--- src/rtl/ssp_init_if.sv ---
// ssp_init_if: register/memory write channels of ssp_init_sequencer.
// SSP_INIT_VERIFY_EN adds the memory read-back channel and verify status.
interface ssp_init_if #(
  parameter int REG_WIDTH   = 32,
  parameter int INSTR_WIDTH = 32,
  parameter int RA_W        = 5,
  parameter int MA_W        = 11
);
  logic                   reg_we;
  logic [RA_W-1:0]        reg_waddr;
  logic [REG_WIDTH-1:0]   reg_wdata;
  logic                   mem_we;
  logic [MA_W-1:0]        mem_waddr;
  logic [INSTR_WIDTH-1:0] mem_wdata;
`ifdef SSP_INIT_VERIFY_EN
  logic                   mem_re;
  logic [MA_W-1:0]        mem_raddr;
  logic [INSTR_WIDTH-1:0] mem_rdata;
  logic                   verify_err;
  logic [MA_W-1:0]        err_addr;
`endif
  modport master (
    output reg_we, reg_waddr, reg_wdata, mem_we, mem_waddr, mem_wdata
`ifdef SSP_INIT_VERIFY_EN
    , output mem_re, mem_raddr, verify_err, err_addr, input mem_rdata
`endif
  );
  modport slave (
    input reg_we, reg_waddr, reg_wdata, mem_we, mem_waddr, mem_wdata
`ifdef SSP_INIT_VERIFY_EN
    , input mem_re, mem_raddr, verify_err, err_addr, output mem_rdata
`endif
  );
endinterface

--- src/rtl/ssp_init_sequencer.sv ---
// ssp_init_sequencer: power-on fill of register file (zeros) and instruction memory (NOPs), holding the core until done.
// SSP_INIT_VERIFY_EN adds a read-back pass over the memory after the fill.
module ssp_init_sequencer #(
  parameter int         REG_COUNT   = 32,
  parameter int         REG_WIDTH   = 32,
  parameter int         MEM_DEPTH   = 1028,
  parameter int         INSTR_WIDTH = 32,
  parameter logic [5:0] NOP_OPCODE  = 6'b111111,
  parameter bit         AUTO_START  = 1'b1,
  parameter int         RA_W        = $clog2(REG_COUNT),
  parameter int         MA_W        = $clog2(MEM_DEPTH)
) (
  input  logic       clk1,
  input  logic       reset,
  input  logic       start,
  output logic       core_hold,
  output logic       busy,
  output logic       done,
  ssp_init_if.master bus
);
  localparam logic [RA_W-1:0]        REG_LAST = RA_W'(REG_COUNT - 1);
  localparam logic [MA_W-1:0]        MEM_LAST = MA_W'(MEM_DEPTH - 1);
  localparam logic [INSTR_WIDTH-1:0] NOP      = {NOP_OPCODE, {(INSTR_WIDTH-6){1'b0}}};
  typedef enum logic [1:0] {IDLE, CLEAR, VERIFY, DONE} state_t;
  state_t state_q, state_d;
  logic reg_we_q, reg_we_d, mem_we_q, mem_we_d, go, fill_end;
  logic [RA_W-1:0] reg_waddr_q, reg_waddr_d;
  logic [MA_W-1:0] mem_waddr_q, mem_waddr_d;
  logic [INSTR_WIDTH-1:0] mem_wdata_q, mem_wdata_d;
`ifdef SSP_INIT_VERIFY_EN
  logic mem_re_q, mem_re_d, cmp_q, cmp_d, verify_err_q, verify_err_d, bad;
  logic [MA_W-1:0] mem_raddr_q, mem_raddr_d, cmp_addr_q, cmp_addr_d, err_addr_q, err_addr_d;
`endif
  // Each channel walks its own range and parks on its last address; the fill ends when both have parked.
  always_comb begin
    go = state_q == IDLE ? (AUTO_START || start) : (state_q == DONE && start);
    state_d = state_q;
    reg_we_d = reg_we_q && reg_waddr_q != REG_LAST;
    mem_we_d = mem_we_q && mem_waddr_q != MEM_LAST;
    reg_waddr_d = reg_we_d ? reg_waddr_q + 1'b1 : reg_waddr_q;
    mem_waddr_d = mem_we_d ? mem_waddr_q + 1'b1 : mem_waddr_q;
    mem_wdata_d = NOP;
    fill_end = state_q == CLEAR && !reg_we_d && !mem_we_d;
`ifdef SSP_INIT_VERIFY_EN
    mem_re_d = mem_re_q && mem_raddr_q != MEM_LAST;
    mem_raddr_d = mem_re_d ? mem_raddr_q + 1'b1 : mem_raddr_q;
    cmp_d = mem_re_q;
    cmp_addr_d = mem_raddr_q;
    bad = cmp_q && bus.mem_rdata != NOP;
    verify_err_d = !go && (verify_err_q || bad);
    err_addr_d = bad && !verify_err_q ? cmp_addr_q : err_addr_q;
    if (fill_end) begin
      state_d = VERIFY;
      mem_re_d = 1'b1;
      mem_raddr_d = '0;
    end else if (state_q == VERIFY && cmp_q && !mem_re_q) state_d = DONE;
`else
    if (fill_end) state_d = DONE;
`endif
    if (go) begin
      state_d = CLEAR;
      reg_we_d = 1'b1;
      mem_we_d = 1'b1;
      reg_waddr_d = '0;
      mem_waddr_d = '0;
    end
  end
  always_ff @(posedge clk1 or negedge reset)
    if (!reset) begin
      state_q <= IDLE;
      reg_we_q <= 1'b0;
      mem_we_q <= 1'b0;
      reg_waddr_q <= '0;
      mem_waddr_q <= '0;
      mem_wdata_q <= NOP;
`ifdef SSP_INIT_VERIFY_EN
      mem_re_q <= 1'b0;
      mem_raddr_q <= '0;
      cmp_q <= 1'b0;
      cmp_addr_q <= '0;
      verify_err_q <= 1'b0;
      err_addr_q <= '0;
`endif
    end else begin
      state_q <= state_d;
      reg_we_q <= reg_we_d;
      mem_we_q <= mem_we_d;
      reg_waddr_q <= reg_waddr_d;
      mem_waddr_q <= mem_waddr_d;
      mem_wdata_q <= mem_wdata_d;
`ifdef SSP_INIT_VERIFY_EN
      mem_re_q <= mem_re_d;
      mem_raddr_q <= mem_raddr_d;
      cmp_q <= cmp_d;
      cmp_addr_q <= cmp_addr_d;
      verify_err_q <= verify_err_d;
      err_addr_q <= err_addr_d;
`endif
    end
  assign busy = state_q == CLEAR || state_q == VERIFY;
  assign done = state_q == DONE;
  assign bus.reg_we = reg_we_q;
  assign bus.reg_waddr = reg_waddr_q;
  assign bus.reg_wdata = {REG_WIDTH{1'b0}};
  assign bus.mem_we = mem_we_q;
  assign bus.mem_waddr = mem_waddr_q;
  assign bus.mem_wdata = mem_wdata_q;
`ifdef SSP_INIT_VERIFY_EN
  assign core_hold = !done || verify_err_q;
  assign bus.mem_re = mem_re_q;
  assign bus.mem_raddr = mem_raddr_q;
  assign bus.verify_err = verify_err_q;
  assign bus.err_addr = err_addr_q;
`else
  assign core_hold = !done;
`endif
endmodule

--- src/flat_wrapper.sv ---
// flat-port wrapper written by rule: the top's interface ports become plain ports
module ssp_init_sequencer_flat 
#(
  parameter int         REG_COUNT   = 32,
  parameter int         REG_WIDTH   = 32,
  parameter int         MEM_DEPTH   = 1028,
  parameter int         INSTR_WIDTH = 32,
  parameter logic [5:0] NOP_OPCODE  = 6'b111111,
  parameter bit         AUTO_START  = 1'b1,
  parameter int         RA_W        = $clog2(REG_COUNT),
  parameter int         MA_W        = $clog2(MEM_DEPTH)
)
  (clk1, reset, start, core_hold, busy, done, bus_reg_we, bus_reg_waddr, bus_reg_wdata, bus_mem_we, bus_mem_waddr, bus_mem_wdata);
  ssp_init_if #(.REG_WIDTH(REG_WIDTH), .INSTR_WIDTH(INSTR_WIDTH), .RA_W(RA_W), .MA_W(MA_W)) bus_i ();
  input  logic clk1;
  input  logic reset;
  input  logic start;
  output logic core_hold;
  output logic busy;
  output logic done;
  output wire logic [$bits(bus_i.reg_we)-1:0] bus_reg_we;
  output wire logic [$bits(bus_i.reg_waddr)-1:0] bus_reg_waddr;
  output wire logic [$bits(bus_i.reg_wdata)-1:0] bus_reg_wdata;
  output wire logic [$bits(bus_i.mem_we)-1:0] bus_mem_we;
  output wire logic [$bits(bus_i.mem_waddr)-1:0] bus_mem_waddr;
  output wire logic [$bits(bus_i.mem_wdata)-1:0] bus_mem_wdata;
  assign bus_reg_we = bus_i.reg_we;
  assign bus_reg_waddr = bus_i.reg_waddr;
  assign bus_reg_wdata = bus_i.reg_wdata;
  assign bus_mem_we = bus_i.mem_we;
  assign bus_mem_waddr = bus_i.mem_waddr;
  assign bus_mem_wdata = bus_i.mem_wdata;
  ssp_init_sequencer #(.REG_COUNT(REG_COUNT), .REG_WIDTH(REG_WIDTH), .MEM_DEPTH(MEM_DEPTH), .INSTR_WIDTH(INSTR_WIDTH), .NOP_OPCODE(NOP_OPCODE), .AUTO_START(AUTO_START), .RA_W(RA_W), .MA_W(MA_W)) u_core (.clk1(clk1), .reset(reset), .start(start), .core_hold(core_hold), .busy(busy), .done(done), .bus(bus_i));
endmodule
--- config.mk ---
export PLATFORM = ihp-sg13g2
export DESIGN_NAME = ssp_init_sequencer_flat
export DESIGN_NICKNAME = d
export VERILOG_FILES = /design/src/rtl/ssp_init_if.sv /design/src/rtl/ssp_init_sequencer.sv /design/src/flat_wrapper.sv
export SDC_FILE = /design/constraint.sdc
export NUM_CORES = 1
export LEC_CHECK = 0
export BUFFER_PORTS_ARGS = -buffer_cell sg13g2_buf_4
export CAP_MARGIN = 20
export CORE_MARGIN = 25
export CORE_UTILIZATION = 48
export DETAILED_ROUTE_END_ITERATION = 12
export PLACE_DENSITY = 0.95
export SYNTH_ARGS = -nofsm -noshare
export SYNTH_HDL_FRONTEND = slang
export SYNTH_SLANG_ARGS = --single-unit
export TNS_END_PERCENT = 20
--- constraint.sdc ---
create_clock -name clk1 -period 1.63 [get_ports clk1]
set_clock_uncertainty 0.2 [all_clocks]
set_input_delay 0.0815 -clock clk1 [delete_from_list [all_inputs] [get_ports clk1]]
set_output_delay 0.0815 -clock clk1 [all_outputs]
set_load 0.05 [all_outputs]
After elaboration in Yosys (flattened, before gate mapping)
Cells that the tools add are included.
- register bits: 20
- bits of input ports: 3
- output and inout bits: 85
- logic and storage cells: 34
- add/sub/neg operators: 2
- eq/ne operators: 5
- muxes and demuxes: 9
- reduce and logical (&&, ||, !) cells: 13
- operator list (cell ; count):
    two-way mux 11 bit ; 2
    adder 11 x 1 -> 11 bit, second input constant ; 1
    != test 11 bit, second input constant ; 1
    two-way mux 5 bit ; 2
    nonzero test 2 bit ; 3
    adder 5 x 1 -> 5 bit, second input constant ; 1
    logical AND 1 bit ; 5
    != test 5 bit, second input constant ; 1
    equality test 2 bit, second input constant ; 2
    two-way mux 2 bit ; 2
    zero test 1 bit ; 3
    two-way mux 1 bit ; 3
    equality test 2 x 1 -> 1 bit, second input constant ; 1
    zero test 2 bit ; 1
    logical OR 1 bit ; 1

Logic depth before layout (Yosys ltp)
Gate-level depths: netlist of run 1.
- word-level depth: 7
- depth in mapped cells: 7
- depth with buffers taken out: 5

Worst setup path after synthesis of run 1
No wires, ideal clock.
- path type: flip-flop to flip-flop
- start: reg u_core.state_q[1]
- end: reg u_core.reg_waddr_q[2], in the netlist u_core.bus.reg_waddr[2]
- library setup time: 0.120 ns
- arrival time: 1.228 ns
- data required time: 1.310 ns
- setup slack: 0.082 ns
- cell stages (with the launch flop): 8
- path buffers: 2
- period minus slack after synthesis: 1.548 ns
- path through: dfrbpq_1 nand2_1 inv_1 nand2_1 o21ai_1 buf_2 buf_8 nor2_1
- longest elaborated chain between the ends: 4
- elaborated cells on any way between the ends: 6
- those cells by class: 1 x eq/ne; 2 x mux; 3 x reduce/logical
- RTL lines (item ; line ; RTL):
    start, declared ; ssp_init_sequencer.sv:25 ; state_t state_q, state_d;
    start signal, assigned ; ssp_init_sequencer.sv:85 ; state_q <= state_d;
    equality test 2 bit (*) ; n/a ;
    named net done ; flat_wrapper.sv:20 ; output logic done;
    logical AND 1 bit (*) ; ssp_init_sequencer.sv:36 ; go = state_q == IDLE ? (AUTO_START || start) : (state_q == DONE && start);
    two-way mux 1 bit (*) ; ssp_init_sequencer.sv:36 ;
    two-way mux 5 bit / nonzero test 2 bit (equally long branches) ; n/a ;
    end signal, assigned ; ssp_init_sequencer.sv:88 ; reg_waddr_q <= reg_waddr_d;
    end, declared ; ssp_init_sequencer.sv:27 ; logic [RA_W-1:0] reg_waddr_q, reg_waddr_d;
The timed path passes the listed nets; every way through them passes the cells marked *.
A chain may end at the register's enable or synchronous reset.

Worst setup path after layout of run 1
- start: reg u_core.mem_waddr_q[3], in the netlist u_core.bus.mem_waddr[3]
- end: reg u_core.state_q[1]
- longest elaborated chain between the ends: 5
- RTL lines (item ; line ; RTL):
    start, declared ; ssp_init_sequencer.sv:28 ; logic [MA_W-1:0] mem_waddr_q, mem_waddr_d;
    start signal, assigned ; ssp_init_sequencer.sv:89 ; mem_waddr_q <= mem_waddr_d;
    != test 11 bit ; ssp_init_sequencer.sv:39 ; mem_we_d = mem_we_q && mem_waddr_q != MEM_LAST;
    logical AND 1 bit ; ssp_init_sequencer.sv:39 ;
    zero test 1 bit ; ssp_init_sequencer.sv:43 ; fill_end = state_q == CLEAR && !reg_we_d && !mem_we_d;
    logical AND 1 bit ; ssp_init_sequencer.sv:43 ;
    nonzero test 2 bit (no source line) ; n/a ;
No other way between the ends.

==> results.toml, run 1 <==
[worst_hold_path]
min_path_cells = 1
hold_path.class = "register to register"

[logic_synthesis]
postSynthAreaPerCell_um2 = 13.5
syn_area_mm2 = 0.00226
ys_types = 26
synth_seq_cells = 20
synth_cells = 167
yosysWarnings = 1
synth-seq-area-share_pct = 43.3

[floorplanning]
num_io_pins = 88
core_area_mm2 = 0.00438
initial_core_util_pct = 51.6
die-area_mm2 = 0.0141
rows = 17
die_y_um = 119
die_width_um = 119
num_tap_cells = 0

[route]
vias = 874
firstDrtPassIters = 4
drc = 0
dr.first_iter.drc_count = 45
finalWirelength_mm = 5.19
viasPerCell = 4.46
routedWlPerCell_um = 26.5
drtAntennaViolNets = 0

[global_route]
first_global_vias = 963
grt_max_degree = 9
grt_overflow = 0
grt_usage_pct = 5.18
grt_first_pass_wirelength_mm = 7.52
antenna_found_initial = 0

[power_and_ir_drop]
intPower_mw = 0.694
power_mw = 0.948
combPwrFrac_pct = 17.3
p_switching_mw = 0.253
p_leak_nw = 120
p_seq_share_pct = 66.3
vdd_drop_max_uv = 2610
pwr-share-clk_pct = 16.4
power.density_mw_per_mm2 = 358
swShare_pct = 26.7

[worst_setup_path]
reg2reg_depth = 4
path_class = "register to register"
startpoint_type = "register"
critPathCaptureType = "register"
cp.required_ps = 1490
cp.arrival_ps = 1090
cp_max_fo = 7

[sta]
finalSetupTns_ps = 0
finalHoldViolations = 0
slew_headroom_pct = 89.6
finalCritPeriodShare_pct = 75.2
final-setup-viol-count = 0
period_minus_slack_ps = 1230
rsz0062_at_grt = "false"
drv_fanout = 0
drv_slew = 0
max_freq_mhz = 815
worstMarginPinSlew_ps = 260

[clocking]
clock_latency_ps = 190
cts_tree = "built"
path_clk_slew_ps = 60
cts_num_sinks = 20
clock_path_buffers = 2
htree_levels = 2
root_buffer = "buf_2"
cts_made_buffers = 5
cts_resized = 0
post-cts-setup-buffer-count = 0

[run]
cap_violations = 0

[layout]
stdcell_count = 196
fin_nets = 201
ff_latch_area_um2 = 980
syn_to_final_growth_pct = 17.1
fill_cells = 237
fin_util_pct = 60.4
drive_above_1_share_pct = 15.8
antenna_cells = 0
multi_input_area_um2 = 735

[outcome]
status = "complete, no violations"

[place]
place_congestion = 0.534
io_buffers = 23
dp_hpwl_mm = 4.53
dp_cells = 189
cell type report:
class	count	share of cell area (%)
inverter	5	1.03
timing repair buffer	29	14.9
sequential	20	37.0
tie	64	17.5
multi-input combinational	73	27.8
clock buffer	5	1.71
cell usage after synthesis:
master | count | area, µm²
buf_1 | 65 | 472
dfrbpq_1 | 20 | 980
nor2_1 | 13 | 94.3
nand2_1 | 10 | 72.6
a21oi_1 | 7 | 63.5
nor3_1 | 6 | 54.4
inv_1 | 5 | 27.2
nand3_1 | 5 | 45.4
xnor2_1 | 5 | 72.6
xor2_1 | 5 | 72.6
o21ai_1 | 4 | 36.3
nand2b_1 | 3 | 27.2
nand4_1 | 3 | 32.7
and4_1 | 2 | 29.0
nor4_2 | 2 | 43.5
or2_1 | 2 | 18.1
a21oi_2 | 1 | 14.5
and2_1 | 1 | 9.07
and3_1 | 1 | 12.7
buf_2 | 1 | 9.07
buf_8 | 1 | 23.6
nor2b_1 | 1 | 9.07
or3_1 | 1 | 12.7
or4_1 | 1 | 14.5
tiehi | 1 | 7.26
tielo | 1 | 7.26
registers in the layout, summed over array words and instances (netlist names):
register and count:
u_core.state_q 2, u_core.bus.reg_we 1, u_core.bus.mem_waddr 11, u_core.bus.reg_waddr 5, u_core.bus.mem_we 1
cells in the final DEF (no fill, tap or decap):
cell type / synthesis / layout
or3_1: 1 / 1
buf_1: 65 / 4
tielo: 1 / 58
buf_2: 1 / 5
tiehi: 1 / 6
dfrbpq_1: 20 / 20
nor3_1: 6 / 6
a21oi_2: 1 / 1
inv_1: 5 / 5
nand2b_1: 3 / 3
buf_4: 0 / 23
dlygate4sd3_1: 0 / 2
xor2_1: 5 / 5
nand3_1: 5 / 5
nand2_1: 10 / 10
and2_1: 1 / 1
nor4_2: 2 / 2
xnor2_1: 5 / 5
o21ai_1: 4 / 4
or2_1: 2 / 2
nor2b_1: 1 / 1
or4_1: 1 / 1
and3_1: 1 / 1
and4_1: 2 / 2
nand4_1: 3 / 3
a21oi_1: 7 / 7
nor2_1: 13 / 13
routing by layer:
layer   track usage (%)  wire length [µm]
Metal5                0                 0
Metal4                0                27
Metal3             7.04              1950
Metal2             14.6              3220
critical path, stage by stage, from the launching register on:
cell      delay [ps]
dfrbpq_1         240
or4_1            260
nor4_2           190
a21oi_2          110
o21ai_1          100
power by group through the flow:
stage	registers (mW)	clock network, mW	logic [mW]
6_report	0.628	0.155	0.164
5_1_grt	0.626	0.185	0.173
4_1_cts	0.628	0.161	0.154
3_5_place_dp	0.638	0	0.151
3_3_place_gp	0.638	0	0.151
2_1_floorplan	0.638	0	0.172
stage by stage:
step	instance area (µm²)	setup WS (ps)	hold WS [ps]
2_1_floorplan	2710	82.0	-21.5
3_3_place_gp	2570	405	83.0
3_5_place_dp	2570	411	88.9
4_1_cts	2650	396	123
5_1_grt	2650	315	146
6_report	2650	403	124
final timing paths:
check / startpoint / endpoint / slack [ps]
min: u_core.state_q[1]$_DFFE_PN0P_ / u_core.state_q[0]$_DFFE_PN0P_ / 120
max: u_core.bus.mem_waddr[3]$_DFFE_PN0P_ / u_core.state_q[1]$_DFFE_PN0P_ / 400
min in group asynchronous: reset / u_core.bus.reg_waddr[1]$_DFFE_PN0P_ / 270
min reg2reg: u_core.state_q[1]$_DFFE_PN0P_ / u_core.state_q[0]$_DFFE_PN0P_ / 120
max in group asynchronous: reset / u_core.bus.mem_waddr[8]$_DFFE_PN0P_ / 660
max reg2reg: u_core.bus.mem_waddr[3]$_DFFE_PN0P_ / u_core.state_q[1]$_DFFE_PN0P_ / 400
cell families (layout without fill, tap and decap cells):
group,Yosys count,after routing,synth area share (%)
compound gates,12,12,5.06
xor+xnor,10,10,6.42
buf+inv,72,39,23.5
flops,20,20,43.3
other cells,2,64,0.642
simple gates,51,51,21.0
repair_timing:
action / 4_1_cts / 5_1_grt
hold buffers: 2 / 0
setup endpoints to repair: 0 / 0
endpoints found under the hold margin: 5 / 0
Note: power is estimated with default switching activity, not from simulation.
==> inputs of run 2 (changes only) <==
- CORE_UTILIZATION: 48 -> 40
- PLACE_DENSITY: 0.95 -> 0.86
- clock period: 1.63 -> 1 ns (I/O delays scaled with it)
==> results.toml, run 2 (synthesized netlist as in run 1, its figures left out) <==
[layout]
layout_commonest_cell = "tielo"
fin_nets = 233
layout_common_cells = "tielo, buf_4, buf_1"
fin_util_pct = 56.1
drive_above_1_share_pct = 26.8
largest_register_ffs = 11
antenna_cells = 0
syn_to_final_growth_pct = 32.6

[floorplanning]
num_tap_cells = 0
core_area_mm2 = 0.00534
die-area_mm2 = 0.0157
die_width_um = 125
num_io_pins = 88
die_y_um = 125
rows = 19
initial_core_util_pct = 42.3

[outcome]
status = "finished with violations"
violations = "negative hold slack, negative setup slack"

[global_route]
grt_usage_pct = 4.57
grt_overflow = 0
first_global_vias = 955
grt_first_pass_wirelength_mm = 7.29
grt_max_degree = 9
antenna_found_initial = 0

[clocking]
cts_num_sinks = 20
cts_hold_buf = 1
cts_made_buffers = 5
path_clk_slew_ps = 40
htree_levels = 2
root_buffer = "buf_4"
cts_tree = "built"
clock_path_buffers = 2
clock_latency_ps = 190

[route]
routedWlPerCell_um = 23.1
dr.first_iter.drc_count = 43
viasPerCell = 4.01
firstDrtPassIters = 4
drc = 0
finalWirelength_mm = 5.26
vias = 914
drtAntennaViolNets = 0

[place]
io_buffers = 23
pre_cts_ws_ps = -93.2
place_congestion = 0.574
dp_hpwl_mm = 4.59

[sta]
finalCritPeriodShare_pct = 110
period_minus_slack_ps = 1100
timing.final.ws_setup_ps = -97.3
max_freq_mhz = 911
rsz0062_at_grt = "true"
worstMarginPinSlew_ps = 257
drv_slew = 0
hold_slack_ps = -40.0
final-setup-viol-count = 13
slew_headroom_pct = 89.8
drv_fanout = 0
finalHoldViolations = 2

[worst_setup_path]
critPathCaptureType = "register"
path_class = "register to register"
worstPathCellList = "or4_1 -> nor4_2 -> nor2_1 -> nor3_1"
cp_max_fo = 3
max_stage_delay_ps = 230
path_delay_family = "simple AND/OR/NAND/NOR gates"
cp.arrival_ps = 950
startpoint_type = "register"
crit_slowest_cell = "or4_1"
crit_buf_inv = 0
cp.required_ps = 850

[worst_hold_path]
hold_path.class = "input pin to register"

[power_and_ir_drop]
power.density_mw_per_mm2 = 549
vdd_drop_max_uv = 2780
p_leak_nw = 165

[run]
cap_violations = 0
run 2: cell types whose count changed in the layout (fill, tap and decap cells not counted), sizes merged:
cell | before | now
buf | 32 | 65
dlygate4sd3 | 2 | 1
run 2: worst reg2reg max path, stage by stage (launching register included):
cell and delay (ps):
dfrbpq_2 190, or4_1 230, nor4_2 160, nor2_1 80, nor3_1 110
run 2: repair_timing:
item,4_1_cts,5_1_grt
endpoints found under the setup margin,20,21
pin swaps,9,3
cloned,0,0
endpoints found under the hold margin,6,2
gates resized for setup,4,6
setup buffers,2,1
run 2: power by group:
part           total, mW  internal [mW]  switching (mW)
Combinational      0.266        0.00785           0.258
Clock              0.349          0.183           0.165
Sequential          1.03           1.03               0
run 2: layer usage:
layer   global-route usage [%]  routed length [µm]  vias up
Metal4                       0                   0        0
Metal5                       0                   0        -
Metal3                    7.13                2270        0
Metal1                       -                   -      548
Metal2                    11.6                2990      366
run 2: path summary, 6_finish.rpt:
| kind | from | to | slack (ps) | cells past startpoint |
|---|---|---|---|---|
| max | u_core.bus.mem_waddr[3]$_DFFE_PN0P_ | u_core.bus.mem_waddr[1]$_DFFE_PN0P_ | -100 | 4 |
| min | start | u_core.state_q[1]$_DFFE_PN0P_ | -40 | 5 |
| max reg2reg | u_core.bus.mem_waddr[3]$_DFFE_PN0P_ | u_core.bus.mem_waddr[1]$_DFFE_PN0P_ | -100 | 4 |
| min reg2reg | u_core.state_q[1]$_DFFE_PN0P_ | u_core.state_q[0]$_DFFE_PN0P_ | 180 | 2 |
| max in group asynchronous | reset | u_core.bus.mem_waddr[7]$_DFFE_PN0P_ | 170 | 3 |
| min in group asynchronous | reset | u_core.bus.reg_waddr[1]$_DFFE_PN0P_ | 240 | 2 |
run 2: cell type report:
| class | instances | area (µm²) |
|---|---|---|
| Tie cell | 64 | 464 |
| Fill cell | 288 | 2350 |
| Inverter | 5 | 32.7 |
| Multi-Input combinational cell | 73 | 762 |
| Timing Repair Buffer | 61 | 664 |
| Sequential cell | 20 | 1000 |
| Clock buffer | 5 | 72.6 |
run 2: stage by stage:
stage	power (mW)	hold WS, ps	std cells	area [µm²]	setup TNS, ps
2_1_floorplan	1.32	-53.0	229	2750	-2760
4_1_cts	1.64	-46.3	227	2960	-754
6_report	1.65	-40.0	228	3000	-575
3_3_place_gp	1.29	53.4	219	2840	-465
5_1_grt	1.70	-32.6	228	3000	-1790
3_5_place_dp	1.29	54.1	219	2840	-646
==> inputs of run 3 (changes only) <==
- GPL_ROUTABILITY_DRIVEN: unset -> 0
- PLACE_DENSITY: 0.86 -> 0.83
==> results.toml, run 3 (synthesized netlist as in run 1, its figures left out) <==
[outcome]
status = "finished with violations"
violations = "negative hold slack, negative setup slack"

[global_route]
grt_max_degree = 9
grt_first_pass_wirelength_mm = 7.90
grt_usage_pct = 4.83
grt_overflow = 0
antenna_found_initial = 0
first_global_vias = 1081

[sta]
worstMarginPinSlew_ps = 210
drv_slew = 0
timing.final.ws_setup_ps = -196
hold_slack_ps = -26.3
finalCritPeriodShare_pct = 120
drv_fanout = 0
rsz0062_at_grt = "true"
finalSetupTns_ps = -1210
max_freq_mhz = 836
slew_headroom_pct = 91.6
period_minus_slack_ps = 1200
final-setup-viol-count = 12
finalHoldViolations = 1

[place]
io_buffers = 23
dp_hpwl_mm = 4.69
dp_cells = 219
pre_cts_ws_ps = -115

[clocking]
clock_latency_ps = 190
cts_made_buffers = 5
root_buffer = "buf_4"
htree_levels = 2
cts_hold_buf = 1
cts_tree = "built"
clock_path_buffers = 2
cts_num_sinks = 20
path_clk_slew_ps = 40

[floorplanning]
die-area_mm2 = 0.0157
initial_core_util_pct = 42.3
die_width_um = 125
core_area_mm2 = 0.00534
rows = 19
num_io_pins = 88
num_tap_cells = 0
die_y_um = 125

[worst_setup_path]
rrSetupSlack_ps = -200
critPathCaptureType = "register"
rr_endpoint = "u_core.bus.mem_waddr[0]$_DFFE_PN0P_"
reg2reg_depth = 4
timing.rr.start = "u_core.bus.mem_waddr[6]$_DFFE_PN0P_"
cp_max_fo = 3
cp.arrival_ps = 1050
startpoint_type = "register"
path_class = "register to register"
cp.required_ps = 860

[layout]
drive_above_1_share_pct = 28.9
layout_commonest_cell = "tielo"
fin_nets = 234
layout_common_cells = "tielo, buf_4, buf_1"
fin_util_pct = 57.1
largest_register_ffs = 11
stdcell_count = 232
antenna_cells = 0
syn_to_final_growth_pct = 35.0

[power_and_ir_drop]
power_mw = 1.70
p_leak_nw = 160
vdd_drop_max_uv = 5340
power.density_mw_per_mm2 = 556

[worst_hold_path]
hold_path.class = "input pin to register"
min_path_cells = 5
hold_end = "u_core.state_q[1]$_DFFE_PN0P_"
holdCritStartpoint = "start"

[route]
drtAntennaViolNets = 0
firstDrtPassIters = 4
routedWlPerCell_um = 24.6
vias = 1003
dr.first_iter.drc_count = 60
finalWirelength_mm = 5.70
viasPerCell = 4.32
drc = 0

[run]
cap_violations = 0
-- run 3: cell count changes in the layout (fill, tap and decap cells not counted), sizes merged --
| cell | before | now |
|---|---|---|
| buf | 65 | 69 |
-- run 3: where the power goes --
part / total (mW) / switching, mW / internal (mW)
Clock: 0.398 / 0.181 / 0.217
Sequential: 1.03 / 0 / 1.03
Combinational: 0.267 / 0.259 / 0.00787
-- run 3: per-layer routing --
layer / vias up / track usage, % / wire length (µm)
Metal4: 2 / 0.325 / 209
Metal2: 415 / 11.4 / 2980
Metal5: - / 0 / 1
Metal1: 557 / - / -
Metal3: 29 / 8.04 / 2510
-- run 3: worst max-delay path by stage --
stage                                        startpoint                                   end  slack, ps  cells past startpoint
floorplan                 u_core.state_q[0]$_DFFE_PN0P_   u_core.bus.mem_waddr[7]$_DFFE_PN0P_       -160                      7
global placement    u_core.bus.mem_waddr[3]$_DFFE_PN0P_  u_core.bus.mem_waddr[10]$_DFFE_PN0P_        -70                      6
detailed placement  u_core.bus.mem_waddr[4]$_DFFE_PN0P_   u_core.bus.mem_waddr[0]$_DFFE_PN0P_       -110                      4
CTS                 u_core.bus.mem_waddr[4]$_DFFE_PN0P_   u_core.bus.mem_waddr[0]$_DFFE_PN0P_       -150                      4
global route        u_core.bus.mem_waddr[6]$_DFFE_PN0P_   u_core.bus.mem_waddr[0]$_DFFE_PN0P_       -240                      4
finish              u_core.bus.mem_waddr[6]$_DFFE_PN0P_   u_core.bus.mem_waddr[0]$_DFFE_PN0P_       -200                      4
-- run 3: per-stage QoR --
stage,hold WS (ps),area [µm²]
floorplan,-53.0,2750
global placement,64.3,2840
detailed placement,65.8,2840
CTS,-37.1,3000
global route,-15.9,3050
finish,-26.3,3050
-- run 3: what timing repair did --
action,4_1_cts,5_1_grt
setup endpoints to repair,14,20
setup buffers,2,2
gates resized for setup,9,7
endpoints found under the hold margin,7,1
pin swaps,7,6
gates cloned,0,0
-- run 3: worst max-delay path, stage by stage (launching register included) --
cell	delay, ps
dfrbpq_2	200
or4_1	240
nor4_2	210
a21oi_1	130
nor3_2	80
-- run 3: cell type report --
type,instances,area [µm²]
Sequential cell,20,1000
Tie cell,64,464
Fill cell,285,2290
Timing Repair Buffer,62,675
Multi-Input combinational cell,73,784
Inverter,5,32.7
Clock buffer,8,94.3
